This run uses the IHP SG13G2 PDK with a modified .lib file. The gates' delay, capacitance and power values were changed, so the results differ from those of the original IHP SG13G2. The other PDK files (.lef, .gds, wire RC) are unchanged.

<file path="config.mk">
export PLATFORM = ihp-sg13g2
export DESIGN_NAME = pwadc_sequencer_avg
export DESIGN_NICKNAME = d
export VERILOG_FILES = /design/src/rtl/pwadc_sequencer_avg.sv
export SDC_FILE = /design/constraint.sdc
export NUM_CORES = 1
export LEC_CHECK = 0
export CAP_MARGIN = 0
export CORE_UTILIZATION = 50
export CTS_CLUSTER_DIAMETER = 30
export DETAILED_ROUTE_END_ITERATION = 6
export DONT_BUFFER_PORTS = 1
export LIB_FILES = /design/modified/sg13g2_stdcell_typ_1p20V_25C.lib
export PLACE_DENSITY = 0.69
export REMOVE_ABC_BUFFERS = 1
export SYNTH_ARGS = -nofsm -noshare
export SYNTH_HDL_FRONTEND = slang
export SYNTH_SLANG_ARGS = --single-unit
export TNS_END_PERCENT = 10
</file>
<file path="constraint.sdc">
create_clock -name clk -period 1.5 [get_ports clk]
set_input_delay 0.3 -clock clk [delete_from_list [all_inputs] [get_ports clk]]
set_output_delay 0.3 -clock clk [all_outputs]
set_load 0.02 [all_outputs]
</file>
<file path="src/rtl/pwadc_sequencer_avg.sv">
// Sequencer for the pulse-width ADC: pulses start, times the conversion window,
// captures each result and presents a rounded 2^AVG_LOG2-sample average on valid/ready.
module pwadc_sequencer_avg #(
    parameter int WIDTH       = 8,
    parameter int AVG_LOG2    = 2,
    parameter int CONV_CYCLES = 770
) (
    input  logic             clk,
    input  logic             rst_n,
    input  logic             enable,
    output logic             start_conversion,
    input  logic [WIDTH-1:0] adc_result,
    output logic [WIDTH-1:0] avg_data,
    output logic             avg_valid,
    input  logic             avg_ready,
    output logic             overrun,
    input  logic             overrun_clr,
    output logic             busy
);

    localparam int N     = 1 << AVG_LOG2;
    localparam int ACC_W = WIDTH + AVG_LOG2;
    localparam int CNT_W = (AVG_LOG2 > 0) ? AVG_LOG2 : 1;
    localparam int TMR_W = $clog2(CONV_CYCLES);

    localparam logic [CNT_W-1:0] CNT_LAST   = CNT_W'(N - 1);
    localparam logic [TMR_W-1:0] TMR_LOAD   = TMR_W'(CONV_CYCLES - 2);
    localparam logic [ACC_W-1:0] ROUND_HALF = ACC_W'(N / 2);

    localparam logic [1:0] S_IDLE    = 2'd0;
    localparam logic [1:0] S_START   = 2'd1;
    localparam logic [1:0] S_WAIT    = 2'd2;
    localparam logic [1:0] S_CAPTURE = 2'd3;

    // Round-half-up divide by N; the biased sum never exceeds ACC_W bits.
    function automatic logic [WIDTH-1:0] round_avg(input logic [ACC_W-1:0] sum);
        logic [ACC_W-1:0] biased;
        biased = sum + ROUND_HALF;
        return biased[ACC_W-1:AVG_LOG2];
    endfunction

    logic [1:0]       state_q, state_d;
    logic [TMR_W-1:0] timer_q, timer_d;
    logic [ACC_W-1:0] acc_q, acc_d;
    logic [CNT_W-1:0] cnt_q, cnt_d;
    logic [WIDTH-1:0] data_q, data_d;
    logic             valid_q, valid_d;
    logic             ovr_q, ovr_d;
    logic [ACC_W-1:0] sum;
    logic             load;
    logic             accept;

    assign sum    = acc_q + ACC_W'(adc_result);
    assign accept = valid_q & avg_ready;

    always_comb begin
        state_d = state_q;
        timer_d = timer_q;
        acc_d   = acc_q;
        cnt_d   = cnt_q;
        data_d  = data_q;
        load    = 1'b0;
        case (state_q)
            S_IDLE: begin
                acc_d = '0;
                cnt_d = '0;
                if (enable) state_d = S_START;
            end
            S_START: begin
                timer_d = TMR_LOAD;
                state_d = S_WAIT;
            end
            S_WAIT: begin
                if (timer_q == '0) state_d = S_CAPTURE;
                else               timer_d = timer_q - TMR_W'(1);
            end
            S_CAPTURE: begin
                if (cnt_q == CNT_LAST) begin
                    load   = 1'b1;
                    data_d = round_avg(sum);
                    acc_d  = '0;
                    cnt_d  = '0;
                end else begin
                    acc_d = sum;
                    cnt_d = cnt_q + CNT_W'(1);
                end
                // A partial average is dropped when the run stops.
                if (enable) begin
                    state_d = S_START;
                end else begin
                    state_d = S_IDLE;
                    acc_d   = '0;
                    cnt_d   = '0;
                end
            end
            default: state_d = S_IDLE;
        endcase
    end

    always_comb begin
        valid_d = valid_q;
        ovr_d   = ovr_q;
        if (load)        valid_d = 1'b1;
        else if (accept) valid_d = 1'b0;
        if (load && valid_q && !accept) ovr_d = 1'b1;
        else if (overrun_clr)           ovr_d = 1'b0;
    end

    always_ff @(posedge clk or negedge rst_n) begin
        if (!rst_n) begin
            state_q <= S_IDLE;
            timer_q <= '0;
            acc_q   <= '0;
            cnt_q   <= '0;
            data_q  <= '0;
            valid_q <= 1'b0;
            ovr_q   <= 1'b0;
        end else begin
            state_q <= state_d;
            timer_q <= timer_d;
            acc_q   <= acc_d;
            cnt_q   <= cnt_d;
            data_q  <= data_d;
            valid_q <= valid_d;
            ovr_q   <= ovr_d;
        end
    end

    assign start_conversion = (state_q == S_START);
    assign busy             = (state_q != S_IDLE);
    assign avg_data         = data_q;
    assign avg_valid        = valid_q;
    assign overrun          = ovr_q;

endmodule
</file>
<file path="ihp-sg13g2_excerpts/config.mk">
# From ihp-sg13g2/config.mk (excerpt)
# A value set with ?= is a default, which the design's own settings replace.
export DONT_USE_CELLS += \
sg13g2_lgcp_1 \
sg13g2_sighold \
sg13g2_slgcp_1 \
sg13g2_dfrbp_2
export CORE_MARGIN ?= 17.5
export PLACE_DENSITY ?= 0.65
export MIN_ROUTING_LAYER    ?= Metal2
export MAX_ROUTING_LAYER    ?= Metal5
</file>
<file path="ihp-sg13g2_excerpts/tech.lef">
# From ihp-sg13g2/lef/sg13g2_tech.lef (excerpt)
LAYER Metal1
  TYPE ROUTING ;
  DIRECTION HORIZONTAL ;
  PITCH 0.42 ;
  WIDTH 0.16 ;
END Metal1
LAYER Metal2
  TYPE ROUTING ;
  DIRECTION VERTICAL ;
  PITCH 0.48 ;
  WIDTH 0.20 ;
END Metal2
LAYER Metal3
  TYPE ROUTING ;
  DIRECTION HORIZONTAL ;
  PITCH 0.42 ;
  WIDTH 0.20 ;
END Metal3
LAYER Metal4
  TYPE ROUTING ;
  DIRECTION VERTICAL ;
  PITCH 0.48 ;
  WIDTH 0.20 ;
END Metal4
LAYER Metal5
  TYPE ROUTING ;
  DIRECTION HORIZONTAL ;
  PITCH 0.42 ;
  WIDTH 0.20 ;
END Metal5
# From ihp-sg13g2/lef/sg13g2_stdcell.lef (excerpt)
SITE CoreSite
  CLASS CORE ;
  SIZE 0.48 BY 3.78 ;
END CoreSite
</file>
<file path="ihp-sg13g2_excerpts/setRC.tcl">
# From ihp-sg13g2/setRC.tcl (excerpt)
# kohm/um and pF/um, for estimates until the routed wires are extracted.
set_layer_rc -layer Metal2 -resistance 2.53519E-03 -capacitance 1.69121E-04
set_layer_rc -layer Metal3 -resistance 1.54329E-03 -capacitance 1.82832E-04
set_layer_rc -layer Metal4 -resistance 6.31424E-04 -capacitance 1.66454E-04
set_layer_rc -layer Metal5 -resistance 6.84051E-04 -capacitance 8.57431E-05
set_wire_rc -signal -resistance 2.07259E-03 -capacitance 1.73072E-04
set_wire_rc -clock -resistance 2.48603E-03 -capacitance 1.44812E-04
</file>
<file path="ihp-sg13g2_excerpts/modified/cells.lib">
/* Modified .lib (not the original IHP SG13G2 values) */
/* Excerpt of the modified library that the flow read. It holds, for a selection of cell families,
   the type with the most total area after synthesis of the first run. It also covers part of the
   worst setup path after synthesis of the first run. Delay tables are given for some arcs of that
   path, cut to the rows and columns near its slews and loads. Where several tables fit an arc's
   edges, the slowest sets its delay; tables that set no delay on this path are left out. Further
   tables are examples, with their first few index points only. Other cells, attributes and tables
   are omitted. */
/* /design/modified/sg13g2_stdcell_typ_1p20V_25C.lib (modified) */
library (sg13g2_stdcell_typ_1p20V_25C) {
  delay_model : table_lookup;
  capacitive_load_unit (1,pf);
  leakage_power_unit : "1pW";
  time_unit : "1ns";
  voltage_unit : "1V";
  nom_voltage : 1.2;
  power_lut_template (POWER_7x7ds1) {
    variable_1 : input_transition_time;
    variable_2 : total_output_net_capacitance;
  }
  lu_table_template (TIMING_DELAY_7x7ds1) {
    variable_1 : input_net_transition;
    variable_2 : total_output_net_capacitance;
  }
  power_lut_template (passive_POWER_7x1ds1) {
    variable_1 : input_transition_time;
  }
  cell (sg13g2_a21o_1) {
    area : 12.7008;
    pin (X) {
      direction : "output";
      function : "((A1*A2)+B1)";
      max_capacitance : 0.3;
      timing () {
        related_pin : "B1";
        timing_sense : positive_unate;
        timing_type : combinational;
        when : "(A1 * !A2)";
        cell_fall (TIMING_DELAY_7x7ds1) {
          index_1 ("0.0186, 0.0966");
          index_2 ("0.001, 0.0234, 0.039");
          values ( \
            "0.073915, 0.126897, 0.156375", \
            "0.100491, 0.153779, 0.183517" \
          );
        }
      }
    }
    pin (A1) {
      direction : "input";
      capacitance : 0.00266323;
    }
    pin (A2) {
      direction : "input";
      capacitance : 0.00275119;
    }
    pin (B1) {
      direction : "input";
      capacitance : 0.002579;
    }
  }
  cell (sg13g2_a21oi_1) {
    area : 9.072;
    cell_leakage_power : 82.4234;
    pin (Y) {
      direction : "output";
      function : "!((A1*A2)+B1)";
      max_capacitance : 0.3;
    }
    pin (A1) {
      direction : "input";
      capacitance : 0.00295364;
    }
    pin (A2) {
      direction : "input";
      capacitance : 0.0029885;
    }
    pin (B1) {
      direction : "input";
      capacitance : 0.00282072;
    }
  }
  cell (sg13g2_and2_1) {
    area : 9.072;
    cell_leakage_power : 114.216;
    pin (X) {
      direction : "output";
      function : "(A*B)";
      max_capacitance : 0.3;
      timing () {
        related_pin : "A";
        timing_sense : positive_unate;
        timing_type : combinational;
        cell_rise (TIMING_DELAY_7x7ds1) {
          index_1 ("0.0186, 0.0966");
          index_2 ("0.001, 0.0234, 0.039");
          values ( \
            "0.0696124, 0.141836, 0.187724", \
            "0.103412, 0.176657, 0.222466" \
          );
        }
      }
    }
    pin (A) {
      direction : "input";
      capacitance : 0.00261884;
    }
    pin (B) {
      direction : "input";
      capacitance : 0.0026122;
    }
  }
  cell (sg13g2_buf_1) {
    area : 7.2576;
    cell_leakage_power : 60.6744;
    pin (X) {
      direction : "output";
      function : "A";
      max_capacitance : 0.3;
      timing () {
        related_pin : "A";
        timing_sense : positive_unate;
        timing_type : combinational;
        cell_rise (TIMING_DELAY_7x7ds1) {
          index_1 ("0.0186, 0.0966, 0.174");
          index_2 ("0.001, 0.0234, 0.039");
          values ( \
            "0.052683, 0.122234, 0.168424", \
            "0.0879528, 0.158182, 0.204448", \
            "0.110015, 0.181026, 0.227204" \
          );
        }
      }
    }
    pin (A) {
      direction : "input";
      capacitance : 0.00264817;
    }
  }
  cell (sg13g2_dfrbpq_1) {
    area : 48.9888;
    cell_leakage_power : 439.044;
    pin (Q) {
      direction : "output";
      function : "IQ";
      max_capacitance : 0.3;
      timing () {
        related_pin : "CLK";
        timing_sense : non_unate;
        timing_type : rising_edge;
        cell_rise (TIMING_DELAY_7x7ds1) {
          index_1 ("0.0186, 0.0966");
          index_2 ("0.001, 0.0234");
          values ( \
            "0.159438, 0.225987", \
            "0.197761, 0.264896" \
          );
        }
      }
    }
    pin (CLK) {
      direction : "input";
      capacitance : 0.00218805;
      internal_power () {
        rise_power (passive_POWER_7x1ds1) {
          index_1 ("0.0186, 0.0966, 0.174");
          values ( \
            "0.00651761, 0.00628969, 0.00630527" \
          );
        }
      }
    }
    pin (D) {
      direction : "input";
      capacitance : 0.0011215;
    }
    pin (RESET_B) {
      direction : "input";
      capacitance : 0.00401846;
    }
    ff (IQ,IQN) {
      clear : "RESET_B'";
      clocked_on : "CLK";
      next_state : "D";
    }
  }
  cell (sg13g2_inv_1) {
    area : 5.4432;
    cell_leakage_power : 28.3514;
    pin (Y) {
      direction : "output";
      function : "!(A)";
      max_capacitance : 0.3;
      timing () {
        related_pin : "A";
        timing_sense : negative_unate;
        timing_type : combinational;
        cell_rise (TIMING_DELAY_7x7ds1) {
          index_1 ("0.0186, 0.0966, 0.174");
          index_2 ("0.001, 0.0234, 0.039");
          values ( \
            "0.0172743, 0.0713134, 0.107635", \
            "0.0334601, 0.106998, 0.144767", \
            "0.0415458, 0.135265, 0.177439" \
          );
        }
      }
    }
    pin (A) {
      direction : "input";
      capacitance : 0.00301082;
    }
  }
  cell (sg13g2_mux2_1) {
    area : 18.144;
    cell_leakage_power : 197.071;
    pin (X) {
      direction : "output";
      function : "(!S*A0)+(S*A1)";
      max_capacitance : 0.3;
      timing () {
        related_pin : "A0";
        timing_sense : positive_unate;
        timing_type : combinational;
        cell_rise (TIMING_DELAY_7x7ds1) {
          index_1 ("0.0186, 0.0966, 0.174");
          index_2 ("0.001, 0.0234, 0.039");
          values ( \
            "0.0730967, 0.138437, 0.179507", \
            "0.105955, 0.171603, 0.212762", \
            "0.128315, 0.194789, 0.236081" \
          );
        }
      }
    }
    pin (A0) {
      direction : "input";
      capacitance : 0.00247469;
    }
    pin (A1) {
      direction : "input";
      capacitance : 0.0025673;
    }
    pin (S) {
      direction : "input";
      capacitance : 0.00449478;
    }
  }
  cell (sg13g2_nand2_1) {
    area : 7.2576;
    cell_leakage_power : 47.1224;
    pin (Y) {
      direction : "output";
      function : "!(A*B)";
      max_capacitance : 0.3;
      internal_power () {
        related_pin : "B";
        rise_power (POWER_7x7ds1) {
          index_1 ("0.0186, 0.0966, 0.174");
          index_2 ("0.001, 0.0234, 0.039");
          values ( \
            "0.00151534, 0.00162995, 0.00161078", \
            "0.00139683, 0.0015242, 0.00152824", \
            "0.00148721, 0.0014763, 0.00150512" \
          );
        }
      }
    }
    pin (A) {
      direction : "input";
      capacitance : 0.00274163;
    }
    pin (B) {
      direction : "input";
      capacitance : 0.00282921;
    }
  }
  cell (sg13g2_nand2_2) {
    area : 10.8864;
    pin (Y) {
      direction : "output";
      function : "!(A*B)";
      max_capacitance : 0.6;
      timing () {
        related_pin : "B";
        timing_sense : negative_unate;
        timing_type : combinational;
        cell_fall (TIMING_DELAY_7x7ds1) {
          index_1 ("0.0186, 0.0966, 0.174");
          index_2 ("0.001, 0.0468");
          values ( \
            "0.0338752, 0.134517", \
            "0.0579291, 0.171855", \
            "0.0714336, 0.20372" \
          );
        }
      }
    }
    pin (A) {
      direction : "input";
      capacitance : 0.00531204;
    }
    pin (B) {
      direction : "input";
      capacitance : 0.00542747;
    }
  }
  cell (sg13g2_nor2_1) {
    area : 7.2576;
    cell_leakage_power : 34.8279;
    pin (Y) {
      direction : "output";
      function : "!(A+B)";
      max_capacitance : 0.3;
    }
    pin (A) {
      direction : "input";
      capacitance : 0.00261498;
    }
    pin (B) {
      direction : "input";
      capacitance : 0.00251039;
    }
  }
  cell (sg13g2_nor3_2) {
    area : 16.3296;
    pin (Y) {
      direction : "output";
      function : "!(A+B+C)";
      max_capacitance : 0.6;
      timing () {
        related_pin : "A";
        timing_sense : negative_unate;
        timing_type : combinational;
        cell_rise (TIMING_DELAY_7x7ds1) {
          index_1 ("0.0186, 0.0966, 0.174");
          index_2 ("0.001, 0.0468, 0.078");
          values ( \
            "0.0537617, 0.211375, 0.317108", \
            "0.0730656, 0.232441, 0.338557", \
            "0.0845267, 0.249178, 0.355325" \
          );
        }
      }
    }
    pin (A) {
      direction : "input";
      capacitance : 0.00495333;
    }
    pin (B) {
      direction : "input";
      capacitance : 0.00494655;
    }
    pin (C) {
      direction : "input";
      capacitance : 0.00479179;
    }
  }
  cell (sg13g2_o21ai_1) {
    area : 9.072;
    cell_leakage_power : 79.7832;
    pin (Y) {
      direction : "output";
      function : "!((A1+A2)*B1)";
      max_capacitance : 0.3;
      timing () {
        related_pin : "A2";
        timing_sense : negative_unate;
        timing_type : combinational;
        cell_fall (TIMING_DELAY_7x7ds1) {
          index_1 ("0.0186, 0.0966");
          index_2 ("0.001, 0.0234, 0.039");
          values ( \
            "0.0322444, 0.109612, 0.162245", \
            "0.0513038, 0.138368, 0.191681" \
          );
        }
      }
      internal_power () {
        related_pin : "B1";
        rise_power (POWER_7x7ds1) {
          index_1 ("0.0186, 0.0966, 0.174");
          index_2 ("0.001, 0.0234, 0.039");
          values ( \
            "0.00134639, 0.00175468, 0.00174862", \
            "0.00122446, 0.00156704, 0.00159802", \
            "0.00134234, 0.00145203, 0.00156044" \
          );
        }
      }
    }
    pin (A1) {
      direction : "input";
      capacitance : 0.00259609;
    }
    pin (A2) {
      direction : "input";
      capacitance : 0.00257226;
    }
    pin (B1) {
      direction : "input";
      capacitance : 0.00247142;
    }
  }
  cell (sg13g2_or2_1) {
    area : 9.072;
    cell_leakage_power : 93.0649;
    pin (X) {
      direction : "output";
      function : "(A+B)";
      max_capacitance : 0.3;
      timing () {
        related_pin : "A";
        timing_sense : positive_unate;
        timing_type : combinational;
        cell_rise (TIMING_DELAY_7x7ds1) {
          index_1 ("0.0186, 0.0966, 0.174");
          index_2 ("0.001, 0.0234, 0.039");
          values ( \
            "0.052421, 0.113777, 0.15417", \
            "0.0869833, 0.148826, 0.189268", \
            "0.109272, 0.171924, 0.212327" \
          );
        }
      }
    }
    pin (A) {
      direction : "input";
      capacitance : 0.001975;
    }
    pin (B) {
      direction : "input";
      capacitance : 0.0018377;
    }
  }
  cell (sg13g2_xnor2_1) {
    area : 14.5152;
    cell_leakage_power : 89.5928;
    pin (Y) {
      direction : "output";
      function : "!(A^B)";
      max_capacitance : 0.3;
    }
    pin (A) {
      direction : "input";
      capacitance : 0.00466609;
    }
    pin (B) {
      direction : "input";
      capacitance : 0.0042233;
    }
  }
  cell (sg13g2_xor2_1) {
    area : 14.5152;
    pin (X) {
      direction : "output";
      function : "(A^B)";
      max_capacitance : 0.3;
      timing () {
        related_pin : "A";
        timing_sense : positive_unate;
        timing_type : combinational;
        when : "!B";
        cell_rise (TIMING_DELAY_7x7ds1) {
          index_1 ("0.0186, 0.0966, 0.174");
          index_2 ("0.001, 0.0234");
          values ( \
            "0.0890759, 0.254994", \
            "0.13479, 0.299868", \
            "0.165679, 0.329973" \
          );
        }
      }
    }
    pin (A) {
      direction : "input";
      capacitance : 0.00476857;
    }
    pin (B) {
      direction : "input";
      capacitance : 0.00426256;
    }
  }
}
</file>
Results with the modified .lib:
# [Yosys cells after proc, flatten, opt, wreduce, memory -nomap -nowiden]
# Cells that the tools add are included.
[word_totals] regBits=34 in_bits=13 word_cells=50 out_inout_bits=12
[op_classes] addsub=4 n_eq_ne=7 n_mux=18 n_bitwise=1 n_reduce_logical=13
[ops] op="10-bit case mux with 2 select lines" n=2
[ops] op="10-bit two-way mux" n=3
[ops] op="10-bit by 2-bit adder with 10-bit output, second input constant" n=1
[ops] op="10-bit by 8-bit adder with 10-bit output" n=1
[ops] op="10-bit zero test" n=1
[ops] op="2-bit nonzero test" n=5
[ops] op="10-bit by 1-bit subtractor with 10-bit output, second input constant" n=1
[ops] op="2-bit two-way mux" n=4
[ops] op="2-bit case mux with 4 select lines" n=1
[ops] op="1-bit two-way mux" n=7
[ops] op="2-bit == test, second input constant" n=3
[ops] op="2-bit inequality test, second input constant" n=3
[ops] op="2-bit AND reduction" n=3
[ops] op="2-bit case mux with 2 select lines" n=1
[ops] op="2-bit by 1-bit adder with 2-bit output, second input constant" n=1
[ops] op="2-bit by 1-bit == test with 1-bit output, second input constant" n=1
[ops] op="1-bit logical AND" n=2
[ops] op="2-bit zero test" n=1
[ops] op="1-bit AND" n=1
[ops] op="1-bit zero test" n=1

# [Depth between registers and ports, before layout]
# Gate-level depths: netlist of the first run.
[depth] depth_word=6 depth_mapped=11 depth_no_buf=9

# [Least setup slack after synthesis of the first run]
# Ideal clock, no wire load.
[synth_timing] path_kind="input -> register" startpoint="in adc_result[4]" endpoint="reg data_q[6], in the netlist avg_data[6]" path_stages=9 setup_time_ps=123 required_time_ps=1377 arrival_time_ps=1317 setup_slack_ps=60 path_buffers=0 cell_sequence="xor2_1 > nand3b_1 > a21o_1 > nand4_1 > nand2_2 > nor3_2 > xor2_1 > xnor2_1 > o21ai_1"
[synth_between] elab_chain_cells=2
[synth_rtl] element="start: declaration" line_no="12" source="input logic [WIDTH-1:0] adc_result,"
[synth_rtl] element="10-bit by 8-bit adder with 10-bit output" line_no="53" source="assign sum = acc_q + ACC_W'(adc_result);"
[synth_rtl] element="10-bit by 2-bit adder with 10-bit output" line_no="38" source="biased = sum + ROUND_HALF;"
[synth_rtl] element="end signal: assignment" line_no="123" source="data_q <= data_d;"
[synth_rtl] element="end: declaration" line_no="46" source="logic [WIDTH-1:0] data_q, data_d;"
# Every way passes these cells.
# A chain may end at the register's enable or synchronous reset.

# [Worst setup path after layout of the first run]
[layout_timing] startpoint="reg acc_q[1]" endpoint="reg data_q[5], in the netlist avg_data[5]"
[layout_between] elab_chain_cells=2
[layout_rtl] element="start: declaration" line_no="44" source="logic [ACC_W-1:0] acc_q, acc_d;"
[layout_rtl] element="start signal: assignment" line_no="113" source="acc_q <= '0;"
[layout_rtl] element="start signal: assignment" line_no="121" source="acc_q <= acc_d;"
[layout_rtl] element="10-bit by 8-bit adder with 10-bit output" line_no="53"
[layout_rtl] element="10-bit by 2-bit adder with 10-bit output" line_no="38"
# Every way passes these cells.

# [Use of the excerpt's cells after synthesis of the first run]
[synth_cells_by_type] cell_type="dfrbpq_1" n=34 total_area_um2=1665.6
[synth_cells_by_type] cell_type="o21ai_1" n=37 total_area_um2=335.7
[synth_cells_by_type] cell_type="nand2_1" n=32 total_area_um2=232.2
[synth_cells_by_type] cell_type="xnor2_1" n=14 total_area_um2=203.2
[synth_cells_by_type] cell_type="nor2_1" n=24 total_area_um2=174.2
[synth_cells_by_type] cell_type="xor2_1" n=10 total_area_um2=145.2
[synth_cells_by_type] cell_type="a21oi_1" n=13 total_area_um2=117.9
[synth_cells_by_type] cell_type="a21o_1" n=7 total_area_um2=88.9
[synth_cells_by_type] cell_type="and2_1" n=9 total_area_um2=81.6
[synth_cells_by_type] cell_type="or2_1" n=9 total_area_um2=81.6
[synth_cells_by_type] cell_type="mux2_1" n=4 total_area_um2=72.6
[synth_cells_by_type] cell_type="inv_1" n=13 total_area_um2=70.8
[synth_cells_by_type] cell_type="buf_1" n=7 total_area_um2=50.8
[synth_cells_by_type] cell_type="nor3_2" n=1 total_area_um2=16.3
[synth_cells_by_type] cell_type="nand2_2" n=1 total_area_um2=10.9
[synth_cells_by_type] cell_type="types not in the excerpt (18)" n=67 total_area_um2=752.7
[synth_cells_by_type] cell_type="total" n=282 total_area_um2=4100.3

# [Worst setup path after synthesis of the first run, arc by arc]
# Ideal clock, no wire load.
[synth_launch] path_kind="input -> register" input_arrival_ns=0.3000
[synth_arcs] cell_type="xor2_1" arc="A->X" edges="rise->rise" input_slew_ns=0.0000 fanout=5 load_cap_pF=0.0161 arc_delay_ns=0.1902 out_arrival_ns=0.4902
[synth_arcs] cell_type="nand3b_1" arc="B->Y" edges="rise->fall" input_slew_ns=0.1979 fanout=1 load_cap_pF=0.0025 arc_delay_ns=0.1138 out_arrival_ns=0.6040
[synth_arcs] cell_type="a21o_1" arc="B1->X" edges="fall->fall" input_slew_ns=0.0708 fanout=1 load_cap_pF=0.0028 arc_delay_ns=0.0959 out_arrival_ns=0.6999
[synth_arcs] cell_type="nand4_1" arc="C->Y" edges="fall->rise" input_slew_ns=0.0226 fanout=4 load_cap_pF=0.0146 arc_delay_ns=0.0754 out_arrival_ns=0.7753
[synth_arcs] cell_type="nand2_2" arc="B->Y" edges="rise->fall" input_slew_ns=0.0906 fanout=5 load_cap_pF=0.0177 arc_delay_ns=0.0972 out_arrival_ns=0.8724
[synth_arcs] cell_type="nor3_2" arc="A->Y" edges="fall->rise" input_slew_ns=0.0702 fanout=5 load_cap_pF=0.0150 arc_delay_ns=0.1151 out_arrival_ns=0.9875
[synth_arcs] cell_type="xor2_1" arc="B->X" edges="rise->rise" input_slew_ns=0.1043 fanout=1 load_cap_pF=0.0042 arc_delay_ns=0.1577 out_arrival_ns=1.1452
[synth_arcs] cell_type="xnor2_1" arc="B->Y" edges="rise->rise" input_slew_ns=0.0835 fanout=1 load_cap_pF=0.0027 arc_delay_ns=0.1241 out_arrival_ns=1.2694
[synth_arcs] cell_type="o21ai_1" arc="A2->Y" edges="rise->fall" input_slew_ns=0.0786 fanout=1 load_cap_pF=0.0011 arc_delay_ns=0.0474 out_arrival_ns=1.3168
[synth_path_end] arrival_time_ns=1.3168 required_time_ns=1.3773 setup_slack_ns=0.0605

Results with the modified .lib:
==> impl_metrics.py, run 1 <==
metrics = {
    "status": {
        "status": "complete, no violations",
    },
    "critical_path": {
        "startpoint_type": "register",
        "cp_top_family": "compound AO/OA/AOI/OAI gates",
        "slowest_delay_ns": 0.21,
        "crit_type": "register to register",
        "crit_top_cell": "o21ai_1",
        "required_ns": 1.63,
        "worst-path-max-fanout": 5,
        "cp_slowest_cell": "dfrbpq_2",
        "setup.worst_path.end_class": "register",
        "crit_cells": 10,
        "worst_r2r_path_depth": 10,
        "critical_path_arrival_ns": 1.57,
        "cp_num_buf_inv": 1,
        "crit_chain": "a22oi_1 > o21ai_1 > a21o_1 > nand4_1 > buf_2 > a221oi_1 > or3_1 > o21ai_1 > o21ai_1 > o21ai_1",
    },
    "placed_design": {
        "hpwlAfterDp_um": 4920,
        "port_buffers": 0,
        "place.gp.congestion": 0.465,
    },
    "global_routing": {
        "antenna_found_initial": 0,
        "overflow": 0,
        "grt_pass1_vias": 2009,
        "grt_pass1_wl_um": 11300,
        "grt_usage_pct": 6.29,
        "grt_start_max_net_pins": 35,
    },
    "power": {
        "power.share.switching_pct": 41.0,
        "power.switching_mw": 1.05,
        "power.internal_mw": 1.51,
        "leakage_nw": 126,
        "combPwrFrac_pct": 38.2,
        "total_power_mw": 2.56,
        "peakVddDrop_uv": 4500,
        "seq_power_share_pct": 47.5,
        "p_per_area_mw_per_mm2": 581,
        "clkPwrFrac_pct": 14.3,
    },
    "routing": {
        "vias": 1967,
        "dr_wl_metal3_um": 3070,
        "drtAntennaViolNets": 0,
        "drt_iter0_markers": 107,
        "wl_um": 6730,
        "metal2_length_um": 3500,
        "drtPass1Iterations": 4,
        "drc_errors": 0,
        "wl_per_cell_um": 21.4,
        "viasPerCell": 6.24,
        "wl_metal4_um": 157,
    },
    "logic_synthesis": {
        "avgSynthCellArea_sq_um": 14.5,
        "yosys_warnings": 1,
        "synth_top_area_cell": "dfrbpq_1",
        "synth_area_leaders": "dfrbpq_1 41%, o21ai_1 8.2%, nand2_1 5.7%, xnor2_1 5.0%, nor2_1 4.2%",
        "synth_flop_cell": "dfrbpq_1",
        "syn_area_sq_mm": 0.00410,
        "synthesis.instances": 282,
        "ys_types": 33,
        "synth_top_area_share_pct": 40.6,
        "yosys_register_bits": 34,
        "seq_area_frac_synth_pct": 40.6,
    },
    "die": {
        "core_area_sq_mm": 0.00785,
        "placementRows": 23,
        "io_pins": 25,
        "die_area_sq_mm": 0.0158,
        "well_tap_count": 0,
        "die_h_um": 126,
        "start_util_pct": 52.3,
        "die_w_um": 126,
    },
    "timing": {
        "final-setup-viol-count": 0,
        "period_share_pct": 96.0,
        "max_freq_ghz": 0.694,
        "drv_slew": 0,
        "slew_headroom_pct": 88.8,
        "drv_fanout": 0,
        "worst_slew_pin_slew_ns": 0.282,
        "fin_crit_ns": 1.44,
        "hold_viol": 0,
        "clock_skew_ns": 0.00772,
        "grt_setup_unrepaired": "yes",
    },
    "clock_network": {
        "cts_hold_buffers": 0,
        "numCtsBuffers": 9,
        "cts.path.max_buffers": 2,
        "path_clk_slew_ns": 0.05,
        "root_buffer": "buf_4",
        "clock_sinks": 34,
        "clock_latency_ns": 0.25,
        "htree_levels": 3,
        "cts_tree": "built",
    },
    "final_layout": {
        "fillers": 453,
        "drive_above_1_share_pct": 8.57,
        "area_growth_pct": 7.26,
        "diodes": 0,
        "nNetsFinal": 324,
        "final_util_pct": 56.1,
    },
    "hold_path": {
        "hp-class": "input port to async pin",
    },
    "flow_run": {
        "cap_violations": 0,
    },
}
## layout by cell type, fill, tap and decap left out, drive strengths merged
cell type,instances
nor3,8
a21oi,14
and4,1
a22oi,7
nor4,4
or3,5
nand2b,9
and2,9
inv,13
a221oi,6
nand3,8
dfrbpq,34
or4,1
nand4,4
buf,45
xnor2,14
nand2,33
or2,12
mux2,4
nor2,24
o21ai,37
a21o,7
nor2b,5
xor2,10
nand3b,1
## synthesized netlist by cell type, types with 3 or more instances
library cell   n
o21ai_1       37
dfrbpq_1      34
nand2_1       32
nor2_1        24
xnor2_1       14
a21oi_1       13
inv_1         13
xor2_1        10
and2_1         9
nand2b_1       9
or2_1          9
nand3_1        8
a21o_1         7
a22oi_1        7
buf_1          7
nor3_1         7
a221oi_1       6
nor2b_1        5
or3_1          5
mux2_1         4
nand4_1        4
buf_4          3
nor4_1         3
or2_2          3
## registers in the layout, indices dropped and copies added (netlist names)
name	flops
avg_valid	1
cnt_q	2
state_q	2
overrun	1
acc_q	10
avg_data	8
timer_q	10
## metal layers
metal | part of all wire (%) | track usage (%)
Metal2 | 52 | 15.3
Metal3 | 46 | 10.4
Metal4 | 2.3 | 0.0302
Metal5 | 0 | 0
## power by group through the flow
| stage | sequential [mW] | combinational, mW | clock, mW |
|---|---|---|---|
| 2_1_floorplan | 1.19 | 0.685 | 0 |
| 3_5_place_dp | 1.23 | 0.956 | 0 |
| 5_1_grt | 1.26 | 1.14 | 0.429 |
| 3_3_place_gp | 1.23 | 0.935 | 0 |
| 4_1_cts | 1.22 | 0.969 | 0.377 |
| 6_report | 1.22 | 0.977 | 0.365 |
## cells by family after synthesis
group | after synthesis | synth area share (%)
XOR/XNOR | 24 | 8.50
AO/OA/AOI/OAI | 71 | 17.6
buffers and inverters | 25 | 4.82
AND/OR/NAND/NOR | 124 | 26.7
flip-flops | 34 | 40.6
multiplexers | 4 | 1.77
## repair_timing
item | CTS | global route
gates resized for setup | 0 | 9
setup endpoints to repair | 0 | 6
setup buffers | 0 | 3
## through the flow
step	hold WS (ns)	setup slack [ns]	cell area, sq um	std cells	setup TNS (ns)
floorplan	0.259	0.0437	3970	270	0
global placement	0.275	0.0103	4180	297	0
detailed placement	0.273	-0.0380	4180	297	-0.0380
CTS	0.150	0.0186	4350	312	0
global route	0.125	-0.0303	4400	315	-0.104
finish	0.150	0.0601	4400	315	0
## path summary, 6_finish.rpt
kind,from,end,slack [ns]
worst min-delay path,rst_n,acc_q[4]$_DFFE_PN0P_,0.15
min in group clk,overrun_clr,overrun$_DFFE_PN0P_,0.17
worst min register to register,cnt_q[1]$_DFFE_PN0P_,cnt_q[1]$_DFFE_PN0P_,0.28
max in group asynchronous,rst_n,timer_q[1]$_DFFE_PN0P_,1.32
worst max-delay path,acc_q[1]$_DFFE_PN0P_,avg_data[5]$_DFFE_PN0P_,0.06
worst max register to register,acc_q[1]$_DFFE_PN0P_,avg_data[5]$_DFFE_PN0P_,0.06
## worst register-to-register path, stage delays in order, from the launching register on
cell and delay [ns]:
dfrbpq_2 0.21, a22oi_1 0.09, o21ai_1 0.18, a21o_1 0.13
nand4_1 0.19, buf_2 0.15, a221oi_1 0.14, or3_1 0.10
o21ai_1 0.05, o21ai_1 0.03, o21ai_1 0.05
## cell type report
class                           count  area (sq um)  share of cell area, %
Inverter                           13          70.8                   1.61
Sequential cell                    34          1670                   38.0
Timing Repair Buffer               30           232                   5.28
Clock buffer                       15           174                   3.96
Multi-Input combinational cell    223          2250                   51.1
No activity file was read; power rests on OpenSTA's default activity.
==> inputs of run 2 (changes only) <==
Settings changed: CORE_MARGIN set to 20.
Results with the modified .lib:
==> run 2 against run 1 <==
- power down 0.42%
- global-route usage is 0.80 points lower
- clock skew about the same
- largest power group unchanged
- clock-buffer cell count unchanged
- sequential share of layout area grew 0.075 points
- sequential power is essentially flat
- clock power down 1%
- register-to-register slack barely moved
- wire length fell by 1.0%
- non-clock buffer count is 1 lower
- cell area is 0.41% lower
==> impl_metrics.py, run 2 (synthesis gave the netlist of run 1 again) <==
metrics = {
    "status": {
        "status": "complete, no violations",
    },
    "clock_network": {
        "cts_hold_buffers": 0,
        "clock_latency_ns": 0.25,
        "root_buffer": "buf_4",
        "cts_tree": "built",
        "htree_levels": 3,
        "path_clk_slew_ns": 0.04,
        "clock_sinks": 34,
        "numCtsBuffers": 9,
        "cts.path.max_buffers": 2,
    },
    "critical_path": {
        "r2r-start": "acc_q[0]$_DFFE_PN0P_",
        "worst_r2r_path_depth": 10,
        "critical_path_arrival_ns": 1.57,
        "crit_end": "avg_data[5]$_DFFE_PN0P_",
        "required_ns": 1.63,
        "startpoint_type": "register",
        "worstReg2RegEnd": "avg_data[5]$_DFFE_PN0P_",
        "r2r_setup_slack_ns": 0.06,
        "crit_type": "register to register",
        "critPathLaunch": "acc_q[0]$_DFFE_PN0P_",
        "setup.worst_path.end_class": "register",
        "worst-path-max-fanout": 5,
    },
    "final_layout": {
        "finalNonFillerCells": 314,
        "diodes": 0,
        "postLayoutCellArea_sq_mm": 0.00438,
        "area_growth_pct": 6.81,
        "regArea_sq_mm": 0.00167,
        "multiInputGateArea_sq_mm": 0.00224,
        "fillers": 447,
        "final_util_pct": 55.8,
        "final_common_cell": "o21ai_1",
        "drive_above_1_share_pct": 7.96,
        "final_cell_mix": "37 x o21ai_1, 32 x nand2_1, 32 x dfrbpq_1",
        "nNetsFinal": 323,
    },
    "timing": {
        "clock_skew_ns": 0.00810,
        "drv_slew": 0,
        "worst_slew_pin_slew_ns": 0.265,
        "drv_fanout": 0,
        "setup_ws_ns": 0.0623,
        "period_share_pct": 95.8,
        "fin_hold_ws_ns": 0.149,
        "slew_headroom_pct": 89.4,
        "hold_viol": 0,
        "grt_setup_unrepaired": "yes",
        "max_freq_ghz": 0.696,
        "final-setup-viol-count": 0,
        "fin_crit_ns": 1.44,
    },
    "power": {
        "power.switching_mw": 1.04,
        "clkPwrFrac_pct": 14.2,
        "seq_power_share_pct": 47.7,
        "peakVddDrop_uv": 4230,
        "p_per_area_mw_per_mm2": 581,
        "power.internal_mw": 1.50,
        "combPwrFrac_pct": 38.1,
        "power.share.switching_pct": 40.9,
        "leakage_nw": 127,
    },
    "routing": {
        "metal2_length_um": 3540,
        "drc_errors": 0,
        "wl_metal4_um": 77,
        "dr_wl_metal3_um": 3040,
        "wl_um": 6660,
        "viasPerCell": 6.05,
        "drt_iter0_markers": 92,
        "drtAntennaViolNets": 0,
        "drtPass1Iterations": 4,
        "wl_per_cell_um": 21.2,
        "routed.top_layer": "Metal4",
        "vias": 1900,
    },
    "hold_path": {
        "hp-class": "input port to async pin",
    },
    "die": {
        "die_w_um": 131,
        "die_area_sq_mm": 0.0170,
        "well_tap_count": 0,
        "core_area_sq_mm": 0.00785,
        "start_util_pct": 52.3,
        "die_h_um": 131,
        "placementRows": 23,
        "io_pins": 25,
    },
    "placed_design": {
        "hpwlAfterDp_um": 4940,
        "dpl_cell_area_sq_mm": 0.00416,
        "dp_cells": 295,
        "port_buffers": 0,
        "place.gp.congestion": 0.511,
        "dp_slack_ns": 0.00136,
    },
    "global_routing": {
        "grt_pass1_wl_um": 10700,
        "antenna_found_initial": 0,
        "grt_usage_pct": 5.49,
        "overflow": 0,
        "grt_pass1_vias": 1865,
        "grt_start_max_net_pins": 35,
    },
    "flow_run": {
        "cap_violations": 0,
    },
}
[run 2: cell types whose count changed in the layout (fill, tap and decap cells not counted)]
cell,delta
buf_1,-2
buf_2,+2
dfrbpq_1,+2
dfrbpq_2,-2
buf_4,-1
nor2b_1,+1
nor2b_2,-1
[run 2: repair_timing]
action / CTS / global route
resized for setup: 0 / 6
endpoints found under the setup margin: 0 / 6
setup buffers: 0 / 4
[run 2: power by group through the flow]
stage          logic [mW]  registers [mW]  clock network, mW
2_1_floorplan       0.685            1.19                  0
3_3_place_gp        0.926            1.23                  0
3_5_place_dp        0.952            1.23                  0
4_1_cts             0.958            1.22              0.378
5_1_grt              1.13            1.26              0.412
6_report            0.969            1.22              0.361
[run 2: worst min path at each step]
stage | from | end | slack, ns | cells past startpoint
6_report | rst_n | acc_q[5]$_DFFE_PN0P_ | 0.15 | 0
5_1_grt | rst_n | acc_q[5]$_DFFE_PN0P_ | 0.13 | 0
2_1_floorplan | cnt_q[1]$_DFFE_PN0P_ | cnt_q[1]$_DFFE_PN0P_ | 0.26 | 2
3_3_place_gp | cnt_q[1]$_DFFE_PN0P_ | cnt_q[1]$_DFFE_PN0P_ | 0.27 | 2
3_5_place_dp | cnt_q[1]$_DFFE_PN0P_ | cnt_q[1]$_DFFE_PN0P_ | 0.28 | 2
4_1_cts | rst_n | acc_q[5]$_DFFE_PN0P_ | 0.15 | 0
[run 2: area by class of cell]
cell class                      count  area share [%]
Multi-Input combinational cell    223            51.2
Inverter                           13            1.62
Clock buffer                       15            3.98
Sequential cell                    34            38.1
Timing Repair Buffer               29            5.05
[run 2: worst max-delay path: stages, from the launching register on]
cell and delay, ns:
dfrbpq_1 0.22, a22oi_1 0.10, o21ai_1 0.18, a21o_1 0.13
nand4_1 0.17, buf_2 0.14, a221oi_1 0.14, or3_1 0.11
o21ai_1 0.05, o21ai_1 0.03, o21ai_1 0.05
[run 2: layer usage]
metal   vias to the layer above  GRT usage [%]
Metal2                      824           13.1
Metal4                        0              0
Metal1                     1058              -
Metal5                        -              0
Metal3                       18           9.28
[run 2: per-stage QoR]
step	power (mW)	TNS, ns
6_report	2.55	0
5_1_grt	2.79	-0.0783
4_1_cts	2.56	0
3_5_place_dp	2.18	0
3_3_place_gp	2.15	0
2_1_floorplan	1.88	0
==> inputs of run 3 (changes only) <==
Settings changed: GPL_TIMING_DRIVEN set to 0.
Results with the modified .lib:
==> run 3 against run 2 <==
- the flow now finishes with violations (negative setup slack)
- clock-buffer cell count unchanged
- flip-flop and latch count unchanged
- via count increased by 8.1%
- hold slack improved by 0.0040 ns
- highest routed layer unchanged
- sequential share of layout area decreased by 1.5 points
==> impl_metrics.py, run 3 (synthesis gave the netlist of run 1 again) <==
metrics = {
    "status": {
        "status": "finished, violations left",
        "violations": "negative setup slack",
    },
    "final_layout": {
        "drive_above_1_share_pct": 11.1,
        "postLayoutCellArea_sq_mm": 0.00457,
        "diodes": 0,
        "final_cell_mix": "40 x buf_1, 37 x o21ai_1, 31 x nand2_1",
        "final_util_pct": 58.2,
        "multiInputGateArea_sq_mm": 0.00226,
        "nNetsFinal": 341,
        "area_growth_pct": 11.4,
        "final_common_cell": "buf_1",
        "finalNonFillerCells": 332,
        "regArea_sq_mm": 0.00167,
        "fillers": 443,
    },
    "power": {
        "total_power_mw": 2.68,
        "leakage_nw": 122,
        "p_per_area_mw_per_mm2": 588,
        "peakVddDrop_uv": 8440,
    },
    "timing": {
        "clock_skew_ns": 0.00574,
        "drv_slew": 0,
        "hold_viol": 0,
        "fin_hold_ws_ns": 0.153,
        "period_share_pct": 101,
        "fin_crit_ns": 1.52,
        "slew_headroom_pct": 88.6,
        "drv_fanout": 0,
        "final-setup-viol-count": 3,
        "max_freq_ghz": 0.659,
        "worst_slew_pin_slew_ns": 0.287,
        "setup_ws_ns": -0.0165,
        "grt_setup_unrepaired": "yes",
    },
    "die": {
        "well_tap_count": 0,
        "die_w_um": 131,
        "start_util_pct": 52.3,
        "die_area_sq_mm": 0.0170,
        "die_h_um": 131,
        "io_pins": 25,
        "core_area_sq_mm": 0.00785,
        "placementRows": 23,
    },
    "placed_design": {
        "dp_cells": 286,
        "hpwlAfterDp_um": 5010,
        "port_buffers": 0,
        "dpl_cell_area_sq_mm": 0.00409,
        "place.gp.congestion": 0.503,
    },
    "critical_path": {
        "crit_chain": "buf_8 > nand2_1 > nand2_1 > a221oi_1 > nor2b_2 > xnor2_1 > nor3_2 > xor2_1 > xnor2_1 > o21ai_1",
        "worst-path-max-fanout": 8,
        "slowest_delay_ns": 0.21,
        "cp_slowest_cell": "dfrbpq_2",
        "critical_path_arrival_ns": 1.64,
        "cp_num_buf_inv": 1,
        "crit_type": "register to register",
        "startpoint_type": "register",
        "cp_top_family": "XOR/XNOR gates",
        "setup.worst_path.end_class": "register",
        "required_ns": 1.63,
    },
    "clock_network": {
        "numCtsBuffers": 9,
        "htree_levels": 3,
        "cts.path.max_buffers": 2,
        "path_clk_slew_ns": 0.04,
        "root_buffer": "buf_4",
        "clock_sinks": 34,
        "cts_tree": "built",
        "clock_latency_ns": 0.25,
    },
    "flow_run": {
        "cap_violations": 0,
    },
    "routing": {
        "viasPerCell": 6.19,
        "drc_errors": 0,
        "vias": 2054,
        "wl_per_cell_um": 22.7,
        "wl_um": 7530,
        "drtAntennaViolNets": 0,
        "drt_iter0_markers": 92,
        "drtPass1Iterations": 4,
    },
    "hold_path": {
        "hp-class": "input port to async pin",
    },
    "global_routing": {
        "grt_pass1_vias": 2040,
        "antenna_found_initial": 0,
        "grt_usage_pct": 6.08,
        "overflow": 0,
        "grt_start_max_net_pins": 35,
        "grt_pass1_wl_um": 11900,
    },
}
==> run 3: changes by cell type in the layout (fill, tap and decap cells not counted), moves of 2 or more <==
cell / before / now
dfrbpq_1: 32 / 30
buf_1: 29 / 40
buf_4: 9 / 11
dfrbpq_2: 2 / 4
buf_2: 6 / 10
==> run 3: metal layers <==
metal	global-route usage (%)	wire, um	up-vias
Metal1	-	-	1096
Metal2	14.9	4040	915
Metal3	9.89	3260	43
Metal4	0.138	227	0
Metal5	0	0	-
==> run 3: power breakdown <==
part	total [mW]	switching, mW	internal, mW
registers	1.20	0.207	0.992
clock network	0.360	0.210	0.150
logic	1.12	0.701	0.423
==> run 3: worst reg2reg max path, stage by stage, from the launching register on <==
cell and delay (ns):
dfrbpq_2 0.21, buf_8 0.10, nand2_1 0.05, nand2_1 0.12, a221oi_1 0.17, nor2b_2 0.09, xnor2_1 0.16, nor3_2 0.14
xor2_1 0.17, xnor2_1 0.13, o21ai_1 0.05
==> run 3: worst paths after layout <==
| kind | start | endpoint | slack [ns] | cells past startpoint |
|---|---|---|---|---|
| setup reg to reg | acc_q[3]$_DFFE_PN0P_ | avg_data[6]$_DFFE_PN0P_ | -0.02 | 10 |
| min in group clk | overrun_clr | overrun$_DFFE_PN0P_ | 0.17 | 2 |
| hold / removal | rst_n | acc_q[4]$_DFFE_PN0P_ | 0.15 | 0 |
| setup / recovery | acc_q[3]$_DFFE_PN0P_ | avg_data[6]$_DFFE_PN0P_ | -0.02 | 10 |
| max in group asynchronous | rst_n | overrun$_DFFE_PN0P_ | 1.31 | 0 |
| hold reg to reg | cnt_q[1]$_DFFE_PN0P_ | cnt_q[1]$_DFFE_PN0P_ | 0.29 | 2 |
==> run 3: through the flow <==
stage	TNS, ns	setup slack, ns
2_1_floorplan	0	0.0437
3_3_place_gp	-0.314	-0.173
3_5_place_dp	-0.799	-0.274
4_1_cts	-0.0393	-0.0247
5_1_grt	-0.536	-0.114
6_report	-0.0226	-0.0165
==> run 3: layout make-up <==
class / instances / share of cell area [%]
multi-input cells: 223 / 49.5
clock buffers: 15 / 3.81
repair buffers: 47 / 8.54
inverters: 13 / 1.55
flip-flops and latches: 34 / 36.6
==> run 3: repair_timing <==
item                       CTS  global route
setup buffers               17            16
setup endpoints to repair   10            12
hold buffers                 0             0
pin swaps                    7            16
resized for setup            8            15
